<file path="src/rtl/scoreboard_ctrl.sv">
// Register scoreboard for the dual-issue pipe: one pending bit per architectural register.
// Define SB_CHECK_EN to build the sticky waw_err/wb_err debug checkers; otherwise both are tied 0.
//
// state   | meaning
// S_IDLE  | no outstanding producer, bit low
// S_TIMED | fixed-latency producer, counter running down to 1
// S_WAIT  | variable-latency producer, waiting for a writeback
module scoreboard_ctrl #(
    parameter int NUM_REGS = 32,
    parameter int LAT_W    = 3
) (
    input  logic                clk,
    input  logic                rst,
    input  logic                flush,
    input  logic                iss_a_valid,
    input  logic [4:0]          iss_a_rd,
    input  logic [LAT_W-1:0]    iss_a_lat,
    input  logic                iss_b_valid,
    input  logic [4:0]          iss_b_rd,
    input  logic [LAT_W-1:0]    iss_b_lat,
    input  logic                wb_a_valid,
    input  logic [4:0]          wb_a_rd,
    input  logic                wb_b_valid,
    input  logic [4:0]          wb_b_rd,
    output logic [NUM_REGS-1:0] scoreboard,
    output logic [5:0]          pending_cnt,
    output logic                waw_err,
    output logic                wb_err
);

    typedef enum logic [1:0] {
        S_IDLE  = 2'd0,
        S_TIMED = 2'd1,
        S_WAIT  = 2'd2
    } ent_state_t;

    ent_state_t       state_q [NUM_REGS];
    ent_state_t       state_d [NUM_REGS];
    logic [LAT_W-1:0] cnt_q   [NUM_REGS];
    logic [LAT_W-1:0] cnt_d   [NUM_REGS];

    logic [NUM_REGS-1:0] hit_iss_a, hit_iss_b, hit_wb;
    logic [NUM_REGS-1:0] clearing;

    always_comb begin
        for (int i = 0; i < NUM_REGS; i++) begin
            hit_iss_a[i] = iss_a_valid && (iss_a_rd == 5'(i)) && (i != 0);
            hit_iss_b[i] = iss_b_valid && (iss_b_rd == 5'(i)) && (i != 0);
            hit_wb[i]    = ((wb_a_valid && (wb_a_rd == 5'(i))) ||
                            (wb_b_valid && (wb_b_rd == 5'(i)))) && (i != 0);
            // entry would drop to idle this edge on its own (wb or final count)
            clearing[i]  = (state_q[i] == S_WAIT && hit_wb[i]) ||
                           (state_q[i] == S_TIMED && cnt_q[i] == LAT_W'(1));
        end
    end

    always_comb begin
        for (int i = 0; i < NUM_REGS; i++) begin
            state_d[i] = state_q[i];
            cnt_d[i]   = cnt_q[i];
            if (i == 0 || flush) begin
                state_d[i] = S_IDLE;
                cnt_d[i]   = '0;
            end else if (hit_iss_b[i]) begin
                state_d[i] = (iss_b_lat == '0) ? S_WAIT : S_TIMED;
                cnt_d[i]   = iss_b_lat;
            end else if (hit_iss_a[i]) begin
                state_d[i] = (iss_a_lat == '0) ? S_WAIT : S_TIMED;
                cnt_d[i]   = iss_a_lat;
            end else if (state_q[i] == S_WAIT && hit_wb[i]) begin
                state_d[i] = S_IDLE;
                cnt_d[i]   = '0;
            end else if (state_q[i] == S_TIMED) begin
                if (cnt_q[i] == LAT_W'(1)) begin
                    state_d[i] = S_IDLE;
                    cnt_d[i]   = '0;
                end else begin
                    cnt_d[i] = cnt_q[i] - LAT_W'(1);
                end
            end
        end
    end

    always_ff @(posedge clk) begin
        for (int i = 0; i < NUM_REGS; i++) begin
            if (rst) begin
                state_q[i] <= S_IDLE;
                cnt_q[i]   <= '0;
            end else begin
                state_q[i] <= state_d[i];
                cnt_q[i]   <= cnt_d[i];
            end
        end
    end

    always_comb begin
        pending_cnt = '0;
        for (int i = 0; i < NUM_REGS; i++) begin
            scoreboard[i] = (state_q[i] != S_IDLE);
            pending_cnt   = pending_cnt + 6'(scoreboard[i]);
        end
    end

`ifdef SB_CHECK_EN
    logic waw_q, wb_q;
    logic waw_set, wb_set;

    // A/B pairs to the same rd are judged only against the registered state.
    always_comb begin
        waw_set = 1'b0;
        wb_set  = 1'b0;
        for (int i = 0; i < NUM_REGS; i++) begin
            if ((hit_iss_a[i] || hit_iss_b[i]) && !flush &&
                state_q[i] != S_IDLE && !clearing[i])
                waw_set = 1'b1;
            if (hit_wb[i] && state_q[i] != S_WAIT)
                wb_set = 1'b1;
        end
    end

    always_ff @(posedge clk) begin
        if (rst) begin
            waw_q <= 1'b0;
            wb_q  <= 1'b0;
        end else begin
            waw_q <= waw_q | waw_set;
            wb_q  <= wb_q | wb_set;
        end
    end

    assign waw_err = waw_q;
    assign wb_err  = wb_q;
`else
    assign waw_err = 1'b0;
    assign wb_err  = 1'b0;
`endif

endmodule

</file>
<file path="config.mk">
export PLATFORM = asap7
export DESIGN_NAME = scoreboard_ctrl
export DESIGN_NICKNAME = d
export VERILOG_FILES = /design/src/rtl/scoreboard_ctrl.sv
export SDC_FILE = /design/constraint.sdc
export NUM_CORES = 1
export LEC_CHECK = 0
export BUFFER_PORTS_ARGS = -buffer_cell BUFx3_ASAP7_75t_R
export CORE_MARGIN = 3
export CORE_UTILIZATION = 40
export CORNER = BC
export DETAILED_ROUTE_END_ITERATION = 16
export GPL_TIMING_DRIVEN = 0
export SLEW_MARGIN = 40
export SYNTH_ARGS = -nofsm -noshare
export SYNTH_HDL_FRONTEND = slang
export SYNTH_SLANG_ARGS = --single-unit
</file>
<file path="constraint.sdc">
# times in ps, capacitances in fF
create_clock -name clk -period 1275 [get_ports clk]
set_input_delay 127.5 -clock clk [delete_from_list [all_inputs] [get_ports clk]]
set_output_delay 127.5 -clock clk [all_outputs]
set_load 0.5 [all_outputs]
</file>
## After elaboration in Yosys (flattened, before gate mapping)

Memories as Yosys holds them, arrays and structs flattened.
Cells that the tools add are included.

- Input bits: 33
- Memories: 2
- Register bits after elaboration: 0
- RAM bits: 160
- Logic and storage cells: 1006
- Output and inout bits: 40

Memories:

| name | depth | width | rd ports | clocked after Yosys merged registers in | write ports | RTL line | text |
|---|---|---|---|---|---|---|---|
| cnt_q | 32 | 3 | 31 | 0 | 32 | 39 | `logic [LAT_W-1:0] cnt_q [NUM_REGS];` |
| state_q | 32 | 2 | 32 | 0 | 32 | 37 | `ent_state_t state_q [NUM_REGS];` |

- Bitwise logic cells: 64
- Mux-type cells: 441
- Add/subtract/negate cells: 62
- Reductions and logical operators: 220
- Equal/unequal tests: 217

Operators with widths:

| operator | count |
|---|---|
| $mux W3 | 218 |
| $mux W2 | 220 |
| $eq A5 B5 Y1 const B | 64 |
| $eq A5 B4 Y1 const B | 32 |
| $add A6 B1 Y6 | 26 |
| $logic_and A1 B1 Y1 | 155 |
| $eq A3 B1 Y1 const B | 31 |
| $sub A3 B1 Y3 const B | 31 |
| $eq A5 B3 Y1 const B | 16 |
| $or A1 B1 Y1 | 64 |
| $reduce_bool A2 Y1 | 32 |
| $eq A2 B1 Y1 const B | 31 |
| $eq A2 B2 Y1 const B | 31 |
| $eq A5 B2 Y1 const B | 8 |
| $logic_or A1 B1 Y1 | 31 |
| $eq A5 B1 Y1 const B | 4 |
| $add A5 B1 Y6 | 1 |
| $logic_not A3 Y1 | 2 |
| $add A4 B1 Y5 | 1 |
| $add A3 B1 Y4 | 1 |
| $add A2 B1 Y3 | 1 |
| $mux W1 | 3 |
| $add A1 B1 Y2 | 1 |

## Longest topological paths before layout

Gate-level depths: netlist of run 1.
An unclocked memory read counts as a cell.

- Depth after elaboration: 33
- Gate-level depth with buffers: 19
- Mapped depth without buffers: 19

## Least setup slack after synthesis of run 1

Ideal clock, no wire load.

- Kind: flip-flop to output port
- From: memory state_q[0][8] (netlist name)
- To: output port pending_cnt[3]
- Cell stages (with the launch flop): 20
- Required time: 1147.5 ps
- Path slack: 689.6 ps
- Arrival: 457.9 ps
- Path through: DFFHQNx1 > NAND2x1 > FAx1 > INVx1 > FAx1 > INVx1 > FAx1 > INVx1 > FAx1 > INVx1 > FAx1 > INVx1 > FAx1 > INVx1 > FAx1 > INVx1 > FAx1 > FAx1 > XNOR2x2 > XNOR2x2

RTL lines:

| element | RTL line | text |
|---|---|---|
| start: declaration | 37 |  |
| end: declaration | 26 | `output logic [5:0] pending_cnt,` |

==> results.yml, run 1 <==
status:
  status: "finished, final reports clean"
cts:
  clk_latency_ps: 66
  holdBufCountCts: 0
  clock_sinks: 155
  clkTransAtPathRegs_ps: 11
  cts_max_path_buffers: 2
  postCtsSetupRepairBufs: 0
  cts-root-buf: "BUFx8"
  h-tree-depth: 4
  cts_buffers: 17
  cts.repair.resized: 0
  cts_tree: "built"
routing:
  m3_length_mm: 3.31
  drt_wl_total_mm: 7.15
  postRouteAntennaNets: 0
  vias: 18045
  wl_m2_mm: 2.40
  first_iter_violations: 619
  route.detailed.drc: 0
  routedWlPerCell_um: 3.82
  avgViaCountPerCell: 9.63
  wl_m4_mm: 1.18
  first_pass_iters: 4
yosys:
  synthTopCellsByArea: "DFFHQNx1 (23%), NAND2x1 (5.6%), AO221x1 (5.5%)"
  synth_top_flop_cell: "DFFHQNx1"
  synth_seq_area_share: 0.235
  synth_top_area_share: 0.235
  synth-seq-cells: 155
  postSynthAreaPerCell_um2: 0.119
  syn_area_um2: 192
  syn_inst: 1619
  synth_compound_area_frac: 0.306
  synth_most_common_cell: "INVx1"
  synth_warnings: 1
  synth_simple_gate_area_frac: 0.317
  synth_top_cell_by_area: "DFFHQNx1"
  async_reset_ff_frac: 0
  synth_comb_area_leader: "simple AND/OR/NAND/NOR gates"
  synth.distinct_cells: 50
  synth-xor-area-share: 0.0333
  synth_commonest_cells: "INVx1 (180), DFFHQNx1 (155), NAND2x1 (124)"
  synth_adder_area_share: 0.0268
sta:
  finalHoldViolCount: 0
  slew_headroom: 0.697
  fmax_ghz: 1.38
  finalSetupViolations: 0
  period_share: 0.570
  fin_crit_ps: 727
  rsz0062_at_grt: "false"
  finalSetupTns_ps: 0
  fin_worst_skew_ps: 7.67
  final-max-slew-violation-count: 0
  tightest_slew_ps: 96.9
floorplan:
  core-area_um2: 472
  die_h_um: 27.9
  placementRows: 80
  initial_core_util: 0.407
  dieArea_um2: 780
  io_pins: 73
  die_w_um: 27.9
cells_and_area:
  antenna_cells: 0
  fin_nets: 1759
  multi_input_area_um2: 132
  area_delta_synth_final_pct: 9.31
  drive_gt1_frac: 0.297
  nFillCells: 2473
  ff_latch_area_um2: 45.2
setup_path:
  worst_path_largest_cell_delay_ps: 59
  rrSetupSlack_ps: 1071
  cp_max_fo: 6
  crit_chain: "NAND2x1 > FAx1 > INVx1 > FAx1 > INVx1 > FAx1 > INVx1 > FAx1 > INVx1 > FAx1 > INVx1 > FAx1 > INVx1 > FAx1 > INVx1 > FAx1 > FAx1 > XNOR2x2 > XNOR2x2 > BUFx3"
  crit_path_frequent_cell: "FAx1"
  critical_path_class: "reg2out"
  worst_path_max_delay_cell: "FAx1"
  cp.required_ps: 1148
  critical_path.startpoint_type: "register"
  crit_path_end_kind: "primary output"
  arrival_ps: 599
global_route:
  grt_pass1_wl_mm: 9.78
  gr-usage-all-layers: 0.104
  grt_start_max_net_pins: 17
  grt_pass1_vias: 14820
  overflow: 0
pwr:
  peakVddDrop_mv: 2.27
  switchingPower_uw: 139
  power_density_nw_per_um2: 2500
  internal_power_uw: 386
  netSwitchingFraction: 0.264
  p_seq_frac: 0.361
  leakagePower_uw: 0.149
  power_uw: 525
  clkPwrFrac: 0.491
  comb_power_share: 0.148
place:
  io_buffers: 61
  hpwl_mm: 5.23
  gp_congestion: 0.652
min_path:
  min_path_type: "reg2reg"
job:
  drv_cap: 0
-- area by class of cell --
type,instances,share of cell area
plain buffers,96,0.0354
repair buffers,61,0.0254
inverters,185,0.0390
clock buffers,28,0.0363
multi-input cells,1182,0.625
flip-flops and latches,155,0.215
clock inverters,2,0.000693
well taps,160,0.0222
tie cells,4,0.000832
-- critical path: cells and delay by family (launching register included) --
| family | cells | cell delay (ps) |
|---|---|---|
| simple gates | 1 | 25 |
| buf+inv | 8 | 114 |
| fa+ha+maj | 9 | 292 |
| flops | 1 | 50 |
| xor+xnor | 2 | 51 |
-- power by group through the flow --
stage               Sequential (uW)  Clock, uW  Combinational (uW)
finish                          189        258                77.7
global route                    189        266                79.1
CTS                             190        259                76.0
detailed placement              195          0                75.8
global placement                195          0                75.6
floorplan                       195          0                54.6
-- sequential cells by signal, summed over array words and instances (netlist names) --
signal   count
state_q     62
cnt_q       93
-- metal layers --
| layer | vias up | global-route usage | share of wire |
|---|---|---|---|
| M4 | 195 | 0.0471 | 0.16 |
| M2 | 9896 | 0.230 | 0.33 |
| M6 | 2 | 0 | 0.00014 |
| M3 | 1799 | 0.202 | 0.46 |
| M7 | - | 0 | 0.00028 |
| M5 | 10 | 0.0270 | 0.037 |
| M1 | 6143 | - | - |
-- metrics by stage --
stage,worst slack [ps],std cells,cell area (um2),utilization,hold WS (ps)
after floorplan,690,1622,193,-,39.1
after global placement,613,1843,203,0.429,40.9
after detailed placement,614,1843,203,0.429,41.3
after CTS,541,1873,210,0.445,41.5
after global routing,516,1873,210,0.445,42.7
final,548,1873,210,0.445,41.5
-- cell usage in the layout, fill, tap and decap left out, types with 26 or more instances in the layout --
| cell type | synthesis | final |
|---|---|---|
| OR3x1 | 81 | 81 |
| OA211x2 | 68 | 68 |
| OA21x2 | 45 | 45 |
| INVx1 | 180 | 180 |
| BUFx3 | 16 | 77 |
| AND4x1 | 90 | 90 |
| NAND2x1 | 124 | 124 |
| AND2x2 | 96 | 96 |
| OAI21x1 | 60 | 60 |
| AO221x1 | 72 | 72 |
| XNOR2x2 | 36 | 36 |
| AND3x1 | 98 | 98 |
| DFFHQNx1 | 155 | 155 |
| NOR2x1 | 64 | 64 |
| AO21x1 | 61 | 61 |
| AO32x1 | 46 | 46 |
| OR4x1 | 26 | 26 |
| BUFx2 | 77 | 81 |
-- final timing paths --
check / from / to / cells after the start
worst min register to register: cnt_q[0][14] / cnt_q[0][14] / 1
worst min-delay path: cnt_q[0][14] / cnt_q[0][14] / 1
worst max register to register: state_q[1][19] / cnt_q[1][27] / 6
worst max-delay path: state_q[0][12] / pending_cnt[3] / 20
-- cells by family after synthesis --
| group | Yosys count |
|---|---|
| XOR/XNOR | 40 |
| flip-flops | 155 |
| AO/OA/AOI/OAI | 470 |
| adder cells (fa/ha/maj) | 26 |
| AND/OR/NAND/NOR | 646 |
| buffers and inverters | 281 |
| other | 1 |
Power figures use the tool's default switching activity.
==> run 2, diff against run 1 <==
--- a/config.mk
+++ b/config.mk
@@ -5,6 +5,7 @@
 export SDC_FILE = /design/constraint.sdc
 export NUM_CORES = 1
 export LEC_CHECK = 0
+export ABC_AREA = 1
 export BUFFER_PORTS_ARGS = -buffer_cell BUFx3_ASAP7_75t_R
 export CORE_MARGIN = 3
 export CORE_UTILIZATION = 40
==> constraint.sdc (replaced) <==
# times in ps, capacitances in fF
create_clock -name clk -period 710 [get_ports clk]
set_input_delay 71 -clock clk [delete_from_list [all_inputs] [get_ports clk]]
set_output_delay 71 -clock clk [all_outputs]
set_load 0.5 [all_outputs]
==> results.yml, run 2 <==
status:
  status: "finished, final reports clean"
yosys:
  synth_warnings: 1
  synth_top_area_share: 0.195
  synth_most_common_cell: "NAND2x1"
  syn_area_um2: 232
  synth_top_cell_by_area: "DFFHQNx1"
  synth_simple_gate_area_frac: 0.398
  syn_inst: 2078
  synth_commonest_cells: "NAND2x1 (317), INVx1 (273), NOR2x1 (236)"
  synthTopCellsByArea: "DFFHQNx1 (20%), NAND2x1 (12%), OAI21x1 (9.3%)"
  async_reset_ff_frac: 0
  synth-seq-cells: 155
  postSynthAreaPerCell_um2: 0.111
  synth-xor-area-share: 0.0249
  synth_seq_area_share: 0.195
  synth_adder_area_share: 0.0217
  synth_compound_area_frac: 0.259
  synth_comb_area_leader: "simple AND/OR/NAND/NOR gates"
  synth_top_flop_cell: "DFFHQNx1"
  synth.distinct_cells: 45
cts:
  cts_tree: "built"
  clock_sinks: 155
  holdBufCountCts: 0
  cts_max_path_buffers: 2
  postCtsSetupRepairBufs: 0
  clkTransAtPathRegs_ps: 11
  cts_buffers: 17
  h-tree-depth: 4
  cts-root-buf: "BUFx8"
  clk_latency_ps: 73
  cts.repair.resized: 0
setup_path:
  critPathTopFamily: "adder cells"
  r2r-start: "state_q[0][19]"
  crit_chain: "NAND2x1 > FAx1 > INVx1 > FAx1 > INVx1 > FAx1 > INVx1 > FAx1 > INVx1 > FAx1 > INVx1 > FAx1 > INVx1 > FAx1 > INVx1 > FAx1 > MAJx2 > AO21x1 > OAI21x1 > BUFx3"
  rrSetupSlack_ps: 517
  critical_path_class: "reg2out"
  crit_path_frequent_cell: "FAx1"
  crit_path_end_kind: "primary output"
  cp.required_ps: 639
  r2r-end: "cnt_q[0][27]"
  worst_path_largest_cell_delay_ps: 51
  critical_path.startpoint_type: "register"
  critPathBufInv: 8
  worst_path_max_delay_cell: "FAx1"
  arrival_ps: 592
  cp_max_fo: 4
  rr_worst_depth: 8
routing:
  routedWlPerCell_um: 2.89
  first_pass_iters: 4
  vias: 18090
  postRouteAntennaNets: 0
  first_iter_violations: 352
  drt_wl_total_mm: 6.79
  route.detailed.drc: 0
  avgViaCountPerCell: 7.69
sta:
  setup_ws_ps: 47.4
  fmax_ghz: 1.51
  finalSetupViolations: 0
  fin_worst_skew_ps: 17.8
  period_share: 0.933
  tightest_slew_ps: 83.7
  slew_headroom: 0.739
  finalSetupTns_ps: 0
  finalHoldViolCount: 0
  final-max-slew-violation-count: 0
  fin_crit_ps: 663
  rsz0062_at_grt: "false"
min_path:
  worstHoldEndpoint: "cnt_q[0][45]"
  min_path_type: "in2reg"
  whs_path_depth: 3
  hp-start: "iss_b_lat[0]"
global_route:
  grt_pass1_vias: 15919
  grt_start_max_net_pins: 17
  overflow: 0
  gr-usage-all-layers: 0.0897
  grt_pass1_wl_mm: 9.73
cells_and_area:
  ff_latch_area_um2: 45.2
  drive_gt1_frac: 0.219
  fin_nets: 2219
  area_delta_synth_final_pct: 8.36
  mostFrequentLayoutCell: "NAND2x1"
  layout_common_cells: "NAND2x1 (317), INVx1 (273), NOR2x1 (236)"
  nFillCells: 3008
  regMostFlops: "cnt_q"
  reg.largest.list: "cnt_q x93, state_q x62"
  antenna_cells: 0
  fin_cells: 2351
  largest_reg_flops: 93
  multi_input_area_um2: 163
floorplan:
  dieArea_um2: 904
  die_h_um: 30.1
  placementRows: 88
  core-area_um2: 571
  initial_core_util: 0.406
  io_pins: 73
  die_w_um: 30.1
pwr:
  leakagePower_uw: 0.179
  peakVddDrop_mv: 2.09
  power_density_nw_per_um2: 4010
place:
  post-place-ws_ps: 115
  gp_congestion: 0.621
  hpwl_mm: 5.32
  dp.cells: 2319
  io_buffers: 62
job:
  drv_cap: 0
[run 2: cell types whose count changed in the layout (fill, tap and decap cells not counted), moves of 56 or more]
| cell | previous run | this run |
|---|---|---|
| AO221x1 | 72 | 0 |
| AOI21x1 | 25 | 174 |
| OA211x2 | 68 | 0 |
| OAI21x1 | 60 | 184 |
| AND4x1 | 90 | 18 |
| NOR2x1 | 64 | 236 |
| NOR2x2 | 1 | 57 |
| OR3x1 | 81 | 7 |
| INVx1 | 180 | 273 |
| NAND2x1 | 124 | 317 |
[run 2: worst max-delay path by stage]
stage,slack [ps],endpoint,startpoint,cells past startpoint
2_1_floorplan,194,pending_cnt[4],state_q[0][17],19
3_3_place_gp,114,pending_cnt[4],state_q[1][20],20
3_5_place_dp,115,pending_cnt[4],state_q[1][20],20
4_1_cts,41,pending_cnt[4],state_q[1][25],20
5_1_grt,20,pending_cnt[4],state_q[1][25],20
6_report,47,pending_cnt[4],state_q[1][25],20
[run 2: power by group]
part           switching (uW)  internal [uW]  leakage (uW)
logic                     107           51.2         0.145
clock network             172            337       0.00862
registers                4.02            336        0.0256
total                     282            724         0.179
[run 2: kinds of logic (layout without fill, tap and decap cells)]
group,count (synthesis),in the layout
DFF,155,155
buffers and inverters,406,500
other,1,4
AOI/OAI and AO/OA,539,539
adders and majority gates,25,25
xor gates and xnor gates,36,36
and+or+nand+nor,916,916
[run 2: metal layers]
metal / GRT usage / wire length [um] / vias up
M7: 0 / 0 / -
M6: 0 / 1 / 0
M5: 0.0245 / 234 / 2
M4: 0.0279 / 757 / 120
M3: 0.178 / 3240 / 1026
M2: 0.205 / 2560 / 10178
M1: - / - / 6764
[run 2: cell type report]
| type | count | share of cell area |
|---|---|---|
| sequential | 155 | 0.180 |
| tap | 176 | 0.0205 |
| inverter | 320 | 0.0591 |
| multi-input combinational | 1516 | 0.649 |
| buffer | 86 | 0.0348 |
| timing repair buffer | 62 | 0.0216 |
| clock inverter | 6 | 0.00238 |
| clock buffer | 26 | 0.0322 |
| tie | 4 | 0.000697 |
[run 2: metrics by stage]
stage               cell area [um2]  power [uW]  hold WS, ps  utilization
floorplan                       232         469         47.6            -
global placement                242         506         49.2        0.424
detailed placement              242         507         49.3        0.424
CTS                             251        1010         30.3        0.440
global route                    251        1030         22.8        0.440
finish                          251        1010         27.8        0.440
[run 2: tightest hold or removal path, stage by stage]
cell and delay, ps:
BUFx3 17, AOI21x1 11, AOI21x1 7
==> run 3, diff against run 2 <==
--- a/config.mk
+++ b/config.mk
@@ -8,7 +8,7 @@
 export ABC_AREA = 1
 export BUFFER_PORTS_ARGS = -buffer_cell BUFx3_ASAP7_75t_R
 export CORE_MARGIN = 3
-export CORE_UTILIZATION = 40
+export CORE_UTILIZATION = 30
 export CORNER = BC
 export DETAILED_ROUTE_END_ITERATION = 16
 export GPL_TIMING_DRIVEN = 0
==> results.yml, run 3 (synthesized netlist as in run 2, its figures left out) <==
place:
  post-place-ws_ps: 115
  dp.cells: 2399
  gp_congestion: 0.617
  io_buffers: 62
  hpwl_mm: 5.52
floorplan:
  core-area_um2: 764
  dieArea_um2: 1140
  initial_core_util: 0.303
  io_pins: 73
  die_h_um: 33.8
  placementRows: 102
  die_w_um: 33.8
cts:
  clkTransAtPathRegs_ps: 10
  cts_max_path_buffers: 2
  holdBufCountCts: 0
  clk_latency_ps: 66
  clock_sinks: 155
  cts_buffers: 17
  cts_tree: "built"
  h-tree-depth: 4
  cts-root-buf: "BUFx8"
  cts.repair.resized: 0
  postCtsSetupRepairBufs: 0
global_route:
  overflow: 0
  grt_start_max_net_pins: 17
  gr-usage-all-layers: 0.0724
  m4_usage: 0.0266
  grt_pass1_vias: 16016
  use_m2: 0.164
  grtUsagem3: 0.143
  grt_busiest_layer: "M2"
  grt_pass1_wl_mm: 9.93
cells_and_area:
  reg.largest.list: "cnt_q x93, state_q x62"
  regMostFlops: "cnt_q"
  area_delta_synth_final_pct: 9.22
  layout_common_cells: "NAND2x1 (317), INVx1 (273), NOR2x1 (236)"
  fin_cells: 2431
  fin_nets: 2219
  mostFrequentLayoutCell: "NAND2x1"
  largest_reg_flops: 93
  drive_gt1_frac: 0.219
  nFillCells: 3555
  antenna_cells: 0
  final_util: 0.331
setup_path:
  r2r-end: "cnt_q[0][27]"
  arrival_ps: 589
  critPathBufInv: 8
  crit_chain: "NAND2x1 > FAx1 > INVx1 > FAx1 > INVx1 > FAx1 > INVx1 > FAx1 > INVx1 > FAx1 > INVx1 > FAx1 > INVx1 > FAx1 > INVx1 > FAx1 > MAJx2 > AO21x1 > OAI21x1 > BUFx3"
  rr_worst_depth: 8
  cp.required_ps: 639
  critical_path.startpoint_type: "register"
  crit_path_frequent_cell: "FAx1"
  worst_path_largest_cell_delay_ps: 70
  cp_max_fo: 4
  crit_path_end_kind: "primary output"
  critical_path_class: "reg2out"
  critPathTopFamily: "adder cells"
  r2r-start: "state_q[0][19]"
  rrSetupSlack_ps: 521
  worst_path_max_delay_cell: "FAx1"
min_path:
  worstHoldEndpoint: "cnt_q[0][46]"
  min_path_type: "in2reg"
  whs_path_depth: 3
  hp-start: "iss_b_lat[1]"
sta:
  finalSetupViolations: 0
  period_share: 0.930
  slew_headroom: 0.748
  finalHoldViolCount: 0
  fin_worst_skew_ps: 7.16
  fin_crit_ps: 660
  setup_ws_ps: 49.6
  final-max-slew-violation-count: 0
  fmax_ghz: 1.51
  rsz0062_at_grt: "false"
  finalSetupTns_ps: 0
  tightest_slew_ps: 80.8
pwr:
  p_seq_frac: 0.344
  power_uw: 989
  switchingPower_uw: 273
  leakagePower_uw: 0.179
  peakVddDrop_mv: 2.50
  comb_power_share: 0.159
  internal_power_uw: 715
  clkPwrFrac: 0.497
  netSwitchingFraction: 0.276
  power_density_nw_per_um2: 3910
routing:
  first_pass_iters: 4
  avgViaCountPerCell: 7.46
  vias: 18146
  postRouteAntennaNets: 0
  first_iter_violations: 242
  drt_wl_total_mm: 6.98
  route.detailed.drc: 0
  routedWlPerCell_um: 2.87
job:
  drv_cap: 0
status:
  status: "finished, final reports clean"
## run 3: stage by stage
step | hold slack [ps] | area [um2]
2_1_floorplan | 47.6 | 232
3_3_place_gp | 49.4 | 245
3_5_place_dp | 49.2 | 245
4_1_cts | 26.4 | 253
5_1_grt | 29.6 | 253
6_report | 32.7 | 253
## run 3: cell type report
cell class                      count  area, um2  share of cell area
Tap cell                          256       7.46              0.0295
Timing Repair Buffer               62       5.42              0.0214
Buffer                             86       8.73              0.0345
Clock buffer                       27       7.98              0.0315
Sequential cell                   155       45.2               0.179
Tie cell                            4      0.175            0.000692
Multi-Input combinational cell   1516        163               0.644
Clock inverter                      5      0.365             0.00144
Inverter                          320       14.8              0.0586
## run 3: power groups by stage
stage               Sequential [uW]  Clock (uW)  Combinational, uW
global placement                350           0                156
finish                          340         491                158
CTS                             340         494                157
global route                    340         504                163
floorplan                       349           0                120
detailed placement              350           0                157
## run 3: worst register-to-register path, stage delays in order, from the launching register on
cell and delay, ps:
DFFHQNx1 46, INVx1 15, AND2x2 16, INVx1 7, AOI21x1 32, NOR3x1 31, INVx2 13, OAI21x1 9
NOR2x1 9
## run 3: worst max-delay path by stage
stage / endpoint / slack, ps / start / depth (start not counted)
floorplan: pending_cnt[4] / 194 / state_q[0][17] / 19
global route: pending_cnt[4] / 23 / state_q[0][5] / 20
finish: pending_cnt[4] / 50 / state_q[0][5] / 20
CTS: pending_cnt[4] / 40 / state_q[0][5] / 20
detailed placement: pending_cnt[4] / 115 / state_q[0][5] / 20
global placement: pending_cnt[4] / 115 / state_q[0][5] / 20
## run 3: metal layers
metal | wire, um | vias to the layer above
M3 | 3320 | 1041
M2 | 2650 | 10202
M1 | - | 6767
M5 | 212 | 2
M4 | 796 | 134
M6 | 6 | 0
M7 | 0 | -
